## config.mk

```make
export PLATFORM = ihp-sg13g2
export DESIGN_NAME = control_unit
export DESIGN_NICKNAME = d
export VERILOG_FILES = /design/src/rtl/control_unit.sv
export SDC_FILE = /design/constraint.sdc
export NUM_CORES = 1
export LEC_CHECK = 0
export ABC_AREA = 1
export BUFFER_PORTS_ARGS = -buffer_cell sg13g2_buf_1
export CAP_MARGIN = 20
export CORE_UTILIZATION = 30
export CTS_CLUSTER_DIAMETER = 30
export DETAILED_ROUTE_END_ITERATION = 12
export GPL_TIMING_DRIVEN = 0
export PLACE_DENSITY = 0.64
export SYNTH_ARGS = -nofsm -noshare
export SYNTH_HDL_FRONTEND = slang
export SYNTH_SLANG_ARGS = --single-unit
export TNS_END_PERCENT = 100
```

## constraint.sdc

```tcl
create_clock -name clk -period 1.25 [get_ports clk]
set_input_delay 0.125 -clock clk [delete_from_list [all_inputs] [get_ports clk]]
set_output_delay 0.125 -clock clk [all_outputs]
set_load 0.01 [all_outputs]
```

## src/rtl/control_unit.sv

```systemverilog
// rtl/control_unit.sv - multi-cycle fetch/decode/execute control unit for a 16-bit datapath
// Define CU_ILLEGAL_TRAP_EN to halt with a sticky illegal flag on opcodes 0xE/0xF (default: NOP).
module control_unit #(
    parameter logic [3:0] OP_ADD   = 4'h0,
    parameter logic [3:0] OP_PASSB = 4'hF
) (
    input  logic        clk,
    input  logic        reset,
    input  logic        start,
    output logic [7:0]  imem_addr,
    input  logic [15:0] imem_data,
    input  logic        V,
    input  logic        C,
    input  logic        N,
    input  logic        Z,
    output logic        load_en,
    output logic        data_sel,
    output logic        const_sel,
    output logic [3:0]  A_sel,
    output logic [3:0]  B_sel,
    output logic [3:0]  dest_sel,
    output logic [3:0]  op_sel,
    output logic [15:0] const_in,
    output logic        dmem_re,
    output logic        dmem_we,
    output logic        halted,
    output logic        illegal
);

    typedef enum logic [2:0] {
        IDLE,
        FETCH,
        DECODE,
        EXEC,
        MEM,
        HALT
    } state_t;

    state_t      state_q, state_d;
    logic [7:0]  pc_q, pc_d;
    logic [15:0] ir_q, ir_d;
    logic [3:0]  flags_q, flags_d;  // {V, C, N, Z}

    logic [3:0]  opcode, rd, ra, rb;
    logic [7:0]  imm8;
    logic        br_taken;
    logic        load_en_c, dmem_we_c;

    assign opcode = ir_q[15:12];
    assign rd     = ir_q[11:8];
    assign ra     = ir_q[7:4];
    assign rb     = ir_q[3:0];
    assign imm8   = ir_q[7:0];

    assign imem_addr = pc_q;
    assign halted    = (state_q == HALT);

`ifdef CU_ILLEGAL_TRAP_EN
    logic illegal_q, illegal_d;
    assign illegal = illegal_q;
`else
    assign illegal = 1'b0;
`endif

    always_comb begin
        br_taken = 1'b0;
        case (rd)
            4'd0:    br_taken = 1'b1;
            4'd1:    br_taken = flags_q[0];
            4'd2:    br_taken = ~flags_q[0];
            4'd3:    br_taken = flags_q[1];
            4'd4:    br_taken = flags_q[2];
            4'd5:    br_taken = flags_q[3];
            default: br_taken = 1'b0;
        endcase
    end

    always_comb begin
        state_d = state_q;
        pc_d    = pc_q;
        ir_d    = ir_q;
        flags_d = flags_q;
`ifdef CU_ILLEGAL_TRAP_EN
        illegal_d = illegal_q;
`endif
        case (state_q)
            IDLE: begin
                if (start) state_d = FETCH;
            end
            FETCH:  state_d = DECODE;
            DECODE: begin
                // Synchronous ROM: the word addressed during FETCH is valid now.
                ir_d    = imem_data;
                pc_d    = pc_q + 8'd1;
                state_d = EXEC;
            end
            EXEC: begin
                state_d = FETCH;
                case (opcode)
                    4'h0, 4'h1, 4'h2, 4'h3, 4'h4, 4'h5, 4'h6, 4'h7, 4'h9:
                        flags_d = {V, C, N, Z};
                    4'hA: state_d = MEM;
                    4'hC: begin
                        // pc already points past the branch; 8-bit add wraps like the sign-extended offset.
                        if (br_taken) pc_d = pc_q + imm8;
                    end
                    4'hD: state_d = HALT;
                    4'hE, 4'hF: begin
`ifdef CU_ILLEGAL_TRAP_EN
                        state_d   = HALT;
                        illegal_d = 1'b1;
`endif
                    end
                    default: ;
                endcase
            end
            MEM:     state_d = FETCH;
            HALT:    state_d = HALT;
            default: state_d = IDLE;
        endcase
    end

    always_ff @(posedge clk) begin
        if (reset) begin
            state_q <= IDLE;
            pc_q    <= 8'd0;
            ir_q    <= 16'd0;
            flags_q <= 4'd0;
`ifdef CU_ILLEGAL_TRAP_EN
            illegal_q <= 1'b0;
`endif
        end else begin
            state_q <= state_d;
            pc_q    <= pc_d;
            ir_q    <= ir_d;
            flags_q <= flags_d;
`ifdef CU_ILLEGAL_TRAP_EN
            illegal_q <= illegal_d;
`endif
        end
    end

    always_comb begin
        load_en_c = 1'b0;
        dmem_we_c = 1'b0;
        data_sel  = 1'b0;
        const_sel = 1'b0;
        A_sel     = 4'd0;
        B_sel     = 4'd0;
        dest_sel  = 4'd0;
        op_sel    = 4'd0;
        const_in  = 16'd0;
        dmem_re   = 1'b0;
        if (state_q == EXEC) begin
            case (opcode)
                4'h0, 4'h1, 4'h2, 4'h3, 4'h4, 4'h5, 4'h6, 4'h7: begin
                    op_sel    = {1'b0, opcode[2:0]};
                    A_sel     = ra;
                    B_sel     = rb;
                    dest_sel  = rd;
                    load_en_c = 1'b1;
                end
                4'h8: begin
                    dest_sel  = rd;
                    const_sel = 1'b1;
                    const_in  = {{8{imm8[7]}}, imm8};
                    op_sel    = OP_PASSB;
                    load_en_c = 1'b1;
                end
                4'h9: begin
                    dest_sel  = rd;
                    A_sel     = ra;
                    const_sel = 1'b1;
                    const_in  = {12'd0, rb};
                    op_sel    = OP_ADD;
                    load_en_c = 1'b1;
                end
                4'hA: begin
                    A_sel   = ra;
                    dmem_re = 1'b1;
                end
                4'hB: begin
                    A_sel     = ra;
                    B_sel     = rb;
                    dmem_we_c = 1'b1;
                end
                default: ;
            endcase
        end else if (state_q == MEM) begin
            A_sel     = ra;
            dest_sel  = rd;
            data_sel  = 1'b1;
            load_en_c = 1'b1;
        end
    end

    // Writes must not commit on an edge where reset is sampled.
    assign load_en = load_en_c & ~reset;
    assign dmem_we = dmem_we_c & ~reset;

endmodule
```

==> impl_metrics.toml, run 1 <==
[clocking]
cts_made_buffers = 9
cts_htree_levels = 3
cts_hold_buf = 0
cts_sinks = 31
clk_path_buf_depth = 2
cts_tree = "done"
clock_latency_ns = 0.22
path_clk_slew_ns = 0.04
root_buffer = "buf_4"

[route]
vias = 2102
drc = 0
firstDrtPassIters = 4
routedWlPerCell_um = 21.8
viasPerCell = 4.99
drt-total-wl_um = 9170
drt.antenna.violating_nets = 0
drt_iter0_drc = 147

[outcome]
violations = "negative setup slack"
status = "finished with violations"

[floorplanning]
tapCellCount = 0
fp.coreArea_um2 = 10800
start_util_pct = 31.6
die_h_um = 142
fp.dieW_um = 142
pin_count = 70
core.rowCount = 27
dieArea_um2 = 20100

[sta]
period_needed_ns = 1.46
hold_viol = 0
setup_ws_ns = -0.206
rsz0062_at_grt = "true"
skew_ns = 0.00486
worstMarginPinSlew_ns = 0.292
max_freq_mhz = 687
relSlewSlack_pct = 88.4
drv_slew = 0
drv_fanout = 0
setup_viol = 30
fin_crit_sh_pct = 116

[logic_synthesis]
synth_mux_area_share_pct = 0
yosysMostFrequentCell = "a21oi_1"
yosys-top-cells-area = "dfrbpq_1 (44%), a21oi_1 (9.3%), o21ai_1 (8.8%)"
synth-simple-area-share_pct = 22.0
syn_area_um2 = 3420
ys.flop_type = "dfrbpq_1"
yosysUniqueCellTypes = 24
synth_area_leader_cell = "dfrbpq_1"
synth_compound_area_share_pct = 18.8
synth_comb_area_leader = "simple AND/OR/NAND/NOR gates"
synth-seq-cells = 31
synth.top_cell.area_share_pct = 44.4
synth-xor-area-share_pct = 4.24
ys_seq_area_share_pct = 44.4
yosysWarnings = 1
synthTopCellsByCount = "a21oi_1 (35), inv_1 (34), nor2_1 (33), o21ai_1 (33), dfrbpq_1 (31)"
syn_area_per_cell_um2 = 13.3
synth_cells = 257

[setup_path]
worstPathRequired_ns = 1.36
critPathKind = "flop to flop"
timing.rr.start = "state_q[2]"
crit_fanout = 3
endpoint_kind = "flop"
startpoint = "state_q[2]"
crit_arrival_ns = 1.56
start_kind = "flop"

[pwr]
ir_drop_v = 0.00516
clockPowerShare_pct = 23.1
finalPower_mw = 2.44
seq_power_share_pct = 61.8
switching_share_pct = 21.5
leakagePower_nw = 383
intPower_mw = 1.92
p_sw_uw = 525
combPwrFrac_pct = 15.1
p_per_area_nw_per_um2 = 486

[grt]
gr-usage-all-layers_pct = 6.40
antenna_found_initial = 0
grt_max_degree = 9
grt_pass1_vias = 2153
grt_first_pass_wirelength_um = 14000
grt_overflow = 0

[cells_and_area]
fillCellCount = 688
fin_nets = 440
syn2layout_area_growth_pct = 47.0
antenna_cells = 0
drive_above_1_share_pct = 25.9

[flow_run]
drv_cap = 0

[hold_path]
hold_path.class = "input pin to flop"
hp-start = "reset"

[placed_design]
port_buffers = 67
post-place-ws_ns = -0.442
gp_congestion = 0.530
hpwl_um = 6780
==> registers in the layout, indices dropped and copies added (netlist names) <==
name	cells
imem_addr	8
flags_q	4
state_q	3
ir_q	16
==> final timing paths <==
path                  endpoint  slack, ns  cells after the start
hold reg to reg     flags_q[3]       0.30                      2
setup reg to reg  imem_addr[0]      -0.21                     17
hold / removal      state_q[1]       0.07                      2
setup / recovery  imem_addr[0]      -0.21                     17
==> layer usage <==
metal | global-route usage (%) | wire length (um) | up-vias
Metal1 | - | - | 1142
Metal2 | 16.4 | 4870 | 923
Metal3 | 9.91 | 4120 | 37
Metal4 | 0.0694 | 188 | 0
Metal5 | 0 | 0 | -
==> layout make-up <==
cell class                 count  area [um2]  area share [%]
multi-input combinational    170        1680            33.3
sequential                    31        1530            30.4
timing repair buffer         119        1040            20.7
tie                           32         232            4.62
inverter                      37         223            4.44
clock buffer                  14         167            3.32
buffer                        17         154            3.07
clock inverter                 1        5.44           0.108
==> power by group through the flow <==
stage	combinational [mW]	sequential (mW)	clock, mW
CTS	0.332	1.51	0.586
detailed placement	0.290	1.52	0
global route	0.412	1.52	0.640
floorplan	0.192	1.52	0
global placement	0.276	1.52	0
finish	0.368	1.51	0.565
==> cell usage in the layout (no fill, tap or decap) <==
master	instances
nor3_1	6
inv_4	3
nor4_2	2
buf_1	96
a21oi_2	5
nand2_1	14
tielo	1
nor3_2	2
buf_8	8
dfrbpq_1	26
nand2b_1	1
xor2_1	3
nand4_1	1
inv_1	32
nor2_1	17
xnor2_1	7
nand2_2	15
nor2_2	20
a22oi_1	1
nor4_1	1
nor2b_1	3
tiehi	31
o21ai_1	33
nand3_1	8
a21oi_1	31
inv_2	3
dfrbpq_2	5
buf_4	11
buf_2	35
==> kinds of logic after synthesis <==
group,Yosys count
AND/OR/NAND/NOR,90
AO/OA/AOI/OAI,70
buffers and inverters,54
flip-flops,31
XOR/XNOR,10
other,2
==> worst max-delay path: stages, from the launching register on <==
cell	delay, ns
dfrbpq_2	0.21
inv_4	0.03
nand3_1	0.10
buf_4	0.11
buf_8	0.07
nor2_2	0.06
buf_1	0.07
buf_1	0.06
buf_1	0.07
buf_1	0.07
buf_1	0.06
buf_1	0.07
buf_1	0.06
buf_1	0.07
buf_2	0.08
inv_1	0.03
a21oi_1	0.07
nor3_1	0.05
==> metrics by stage <==
stage	hold slack (ns)	TNS [ns]	instances	area, um2	utilization, %
after floorplan	0.264	-0.145	287	3650	-
after global placement	0.281	-1.21	354	4130	38.2
after detailed placement	0.283	-2.85	362	4190	38.7
after CTS	0.0562	-2.94	425	4840	44.7
after global routing	0.0491	-6.99	421	5030	46.4
final	0.0676	-3.19	421	5030	46.4
==> repair_timing <==
| item | in CTS | in global routing |
|---|---|---|
| pin swaps | 12 | 21 |
| setup buffers | 56 | 13 |
| resized for setup | 28 | 61 |
| endpoints found under the setup margin | 37 | 58 |
Note: power is estimated with default switching activity, not from simulation.
==> inputs of run 2 (changes only) <==
--- a/config.mk
+++ b/config.mk
@@ -5,14 +5,13 @@
 export SDC_FILE = /design/constraint.sdc
 export NUM_CORES = 1
 export LEC_CHECK = 0
-export ABC_AREA = 1
 export BUFFER_PORTS_ARGS = -buffer_cell sg13g2_buf_1
 export CAP_MARGIN = 20
 export CORE_UTILIZATION = 30
 export CTS_CLUSTER_DIAMETER = 30
 export DETAILED_ROUTE_END_ITERATION = 12
 export GPL_TIMING_DRIVEN = 0
-export PLACE_DENSITY = 0.64
+export PLACE_DENSITY = 0.63
 export SYNTH_ARGS = -nofsm -noshare
 export SYNTH_HDL_FRONTEND = slang
 export SYNTH_SLANG_ARGS = --single-unit
==> run 2 against run 1 <==
Effect of this change:
- the run still ends with negative setup slack unresolved
- clock-buffer cell count down 5
- via count up 22%
- hold slack worse by 0.0015 ns
- sequential share of layout area down 3.9 points
- wire length up 17%
- synthesized area up 17%
- setup slack worse by 0.20 ns
- clock skew about the same
- cell count up 12%
- first-iteration DRC count up 4.8%
==> impl_metrics.toml, run 2 <==
[outcome]
status = "finished with violations"
violations = "negative setup slack"

[placed_design]
post_dp_cell_area_um2 = 4830
hpwl_um = 7780
port_buffers = 67
gp_congestion = 0.517
post-place-ws_ns = -0.700
dp.cells = 419

[setup_path]
crit_arrival_ns = 1.76
crit_fanout = 5
ff2ff_path_depth = 13
critPathKind = "flop to flop"
r2r_slack_ns = -0.41
worstPathRequired_ns = 1.35
start_kind = "flop"
r2r_end = "imem_addr[5]"
timing.rr.start = "state_q[1]"
endpoint_kind = "flop"

[route]
viasPerCell = 5.44
routedWlPerCell_um = 22.7
drt-total-wl_um = 10700
drt_iter0_drc = 154
drc = 0
drt.antenna.violating_nets = 0
firstDrtPassIters = 4
vias = 2573

[sta]
setup_ws_ns = -0.410
period_needed_ns = 1.66
hold_viol = 0
fin_crit_sh_pct = 133
drv_fanout = 0
relSlewSlack_pct = 90.0
rsz0062_at_grt = "true"
max_freq_mhz = 602
skew_ns = 0.00439
worstMarginPinSlew_ns = 0.251
drv_slew = 0
setup_viol = 41

[pwr]
ir_drop_v = 0.00748
leakagePower_nw = 482
finalPower_mw = 2.31
p_per_area_nw_per_um2 = 398

[logic_synthesis]
syn_area_um2 = 4010
syn_area_per_cell_um2 = 13.0
synth.top_cell.area_share_pct = 37.9
yosysWarnings = 1
yosysUniqueCellTypes = 32
synth_cells = 308
yosysMostFrequentCell = "nand2_1"
ys_seq_area_share_pct = 37.9
synth_area_leader_cell = "dfrbpq_1"
synth-seq-cells = 31
yosys-top-cells-area = "dfrbpq_1 (38%), a21oi_1 (8.6%), nand2_1 (8.5%)"
synthTopCellsByCount = "nand2_1 (47), a21oi_1 (38), dfrbpq_1 (31), nor2_1 (24), buf_1 (23)"
ys.flop_type = "dfrbpq_1"

[clocking]
cts_hold_buf = 0
cts_tree = "done"
cts_htree_levels = 3
cts_made_buffers = 9
path_clk_slew_ns = 0.04
clock_latency_ns = 0.22
clk_path_buf_depth = 2
root_buffer = "buf_4"
cts_sinks = 31

[floorplanning]
pin_count = 70
dieArea_um2 = 22700
die_h_um = 151
fp.coreArea_um2 = 13100
fp.dieW_um = 151
tapCellCount = 0
start_util_pct = 30.7
core.rowCount = 30

[hold_path]
hold_path.class = "input pin to flop"
hp-start = "imem_data[15]"
min_delay_path_depth = 3
hold_end = "ir_q[15]"

[cells_and_area]
instances_no_fill = 473
final_cell_mix = "buf_1 (80), buf_2 (52), nand2_1 (45)"
fin_util_pct = 44.4
final_cell_area_um2 = 5800
fillCellCount = 837
syn2layout_area_growth_pct = 44.7
largest_reg_flops = 16
top_register = "ir_q"
drive_above_1_share_pct = 25.2
fin_nets = 497
layout_commonest_cell = "buf_1"
antenna_cells = 0

[grt]
grt_max_degree = 9
grt_util_metal2_pct = 17.6
grt_overflow = 0
top_usage_layer = "Metal2"
antenna_found_initial = 0
use_metal3_pct = 9.34
metal4_usage_pct = 0.102
grt_first_pass_wirelength_um = 16300
gr-usage-all-layers_pct = 6.52
grt_pass1_vias = 2485

[flow_run]
drv_cap = 0
[run 2: cell types whose count changed in the layout (fill, tap and decap cells not counted), sizes merged, moves of 4 or more]
cell    delta
and2      +21
o21ai     -13
nand2b     +6
nor3       +4
nor2      -12
or3        +4
a221oi     +5
buf       +11
inv       -22
nand2     +18
a21o       +6
nor2b     +14
[run 2: power breakdown]
| part | internal, mW | total, mW | switching [mW] |
|---|---|---|---|
| sequential | 1.41 | 1.45 | 0.0384 |
| clock | 0.265 | 0.519 | 0.253 |
| combinational | 0.158 | 0.337 | 0.179 |
[run 2: kinds of logic (layout without fill, tap and decap cells)]
kind of cell / after synthesis / after routing / synth area share [%]
AND/OR/NAND/NOR: 150 / 150 / 31.9
other: 2 / 32 / 0.362
buffers and inverters: 42 / 177 / 8.10
AO/OA/AOI/OAI: 74 / 74 / 18.3
flip-flops: 31 / 31 / 37.9
XOR/XNOR: 7 / 7 / 2.54
multiplexers: 2 / 2 / 0.905
[run 2: layer usage]
layer	share of wire, %	vias to the layer above	wire length [um]
Metal1	-	1351	-
Metal2	55	1114	5910
Metal3	39	108	4210
Metal4	5.9	0	631
Metal5	0	-	0
[run 2: critical path, stage by stage, from the launching register on]
cell and delay (ns):
dfrbpq_2 0.20, buf_8 0.07, nand3b_1 0.08, buf_4 0.10, or3_1 0.13, a221oi_1 0.16, buf_4 0.15, buf_2 0.08
buf_2 0.08, nor2_1 0.04, a221oi_1 0.11, xor2_1 0.13, or3_1 0.15, a21oi_1 0.07
[run 2: metrics by stage]
step	TNS (ns)	hold slack, ns
3_5_place_dp	-22.63	0.295
6_report	-8.06	0.0661
4_1_cts	-9.22	0.0550
2_1_floorplan	-3.41	0.231
3_3_place_gp	-9.93	0.291
5_1_grt	-12.64	0.0450
[run 2: area by class of cell]
cell class / count / area (um2) / area share (%)
multi-input cells: 233 / 2270 / 39.2
flip-flops and latches: 31 / 1530 / 26.4
repair buffers: 132 / 1360 / 23.5
tie cells: 32 / 232 / 4.01
plain buffers: 20 / 180 / 3.10
clock buffers: 9 / 131 / 2.25
inverters: 15 / 83.5 / 1.44
clock inverters: 1 / 5.44 / 0.0939
[run 2: what timing repair did]
| action | CTS | global route |
|---|---|---|
| setup buffers | 43 | 13 |
| endpoints found under the hold margin | 0 | 0 |
| setup endpoints to repair | 59 | 55 |
| pin swaps | 22 | 22 |
| resized for setup | 98 | 37 |
[run 2: how the worst max path moves through the flow]
stage	to	slack, ns	startpoint
after detailed placement	const_in[13]	-0.70	state_q[0]
after global placement	const_in[10]	-0.49	state_q[0]
final	imem_addr[5]	-0.41	state_q[1]
after CTS	imem_addr[7]	-0.40	state_q[0]
after floorplan	imem_addr[6]	-0.27	state_q[1]
after global routing	imem_addr[5]	-0.53	state_q[1]
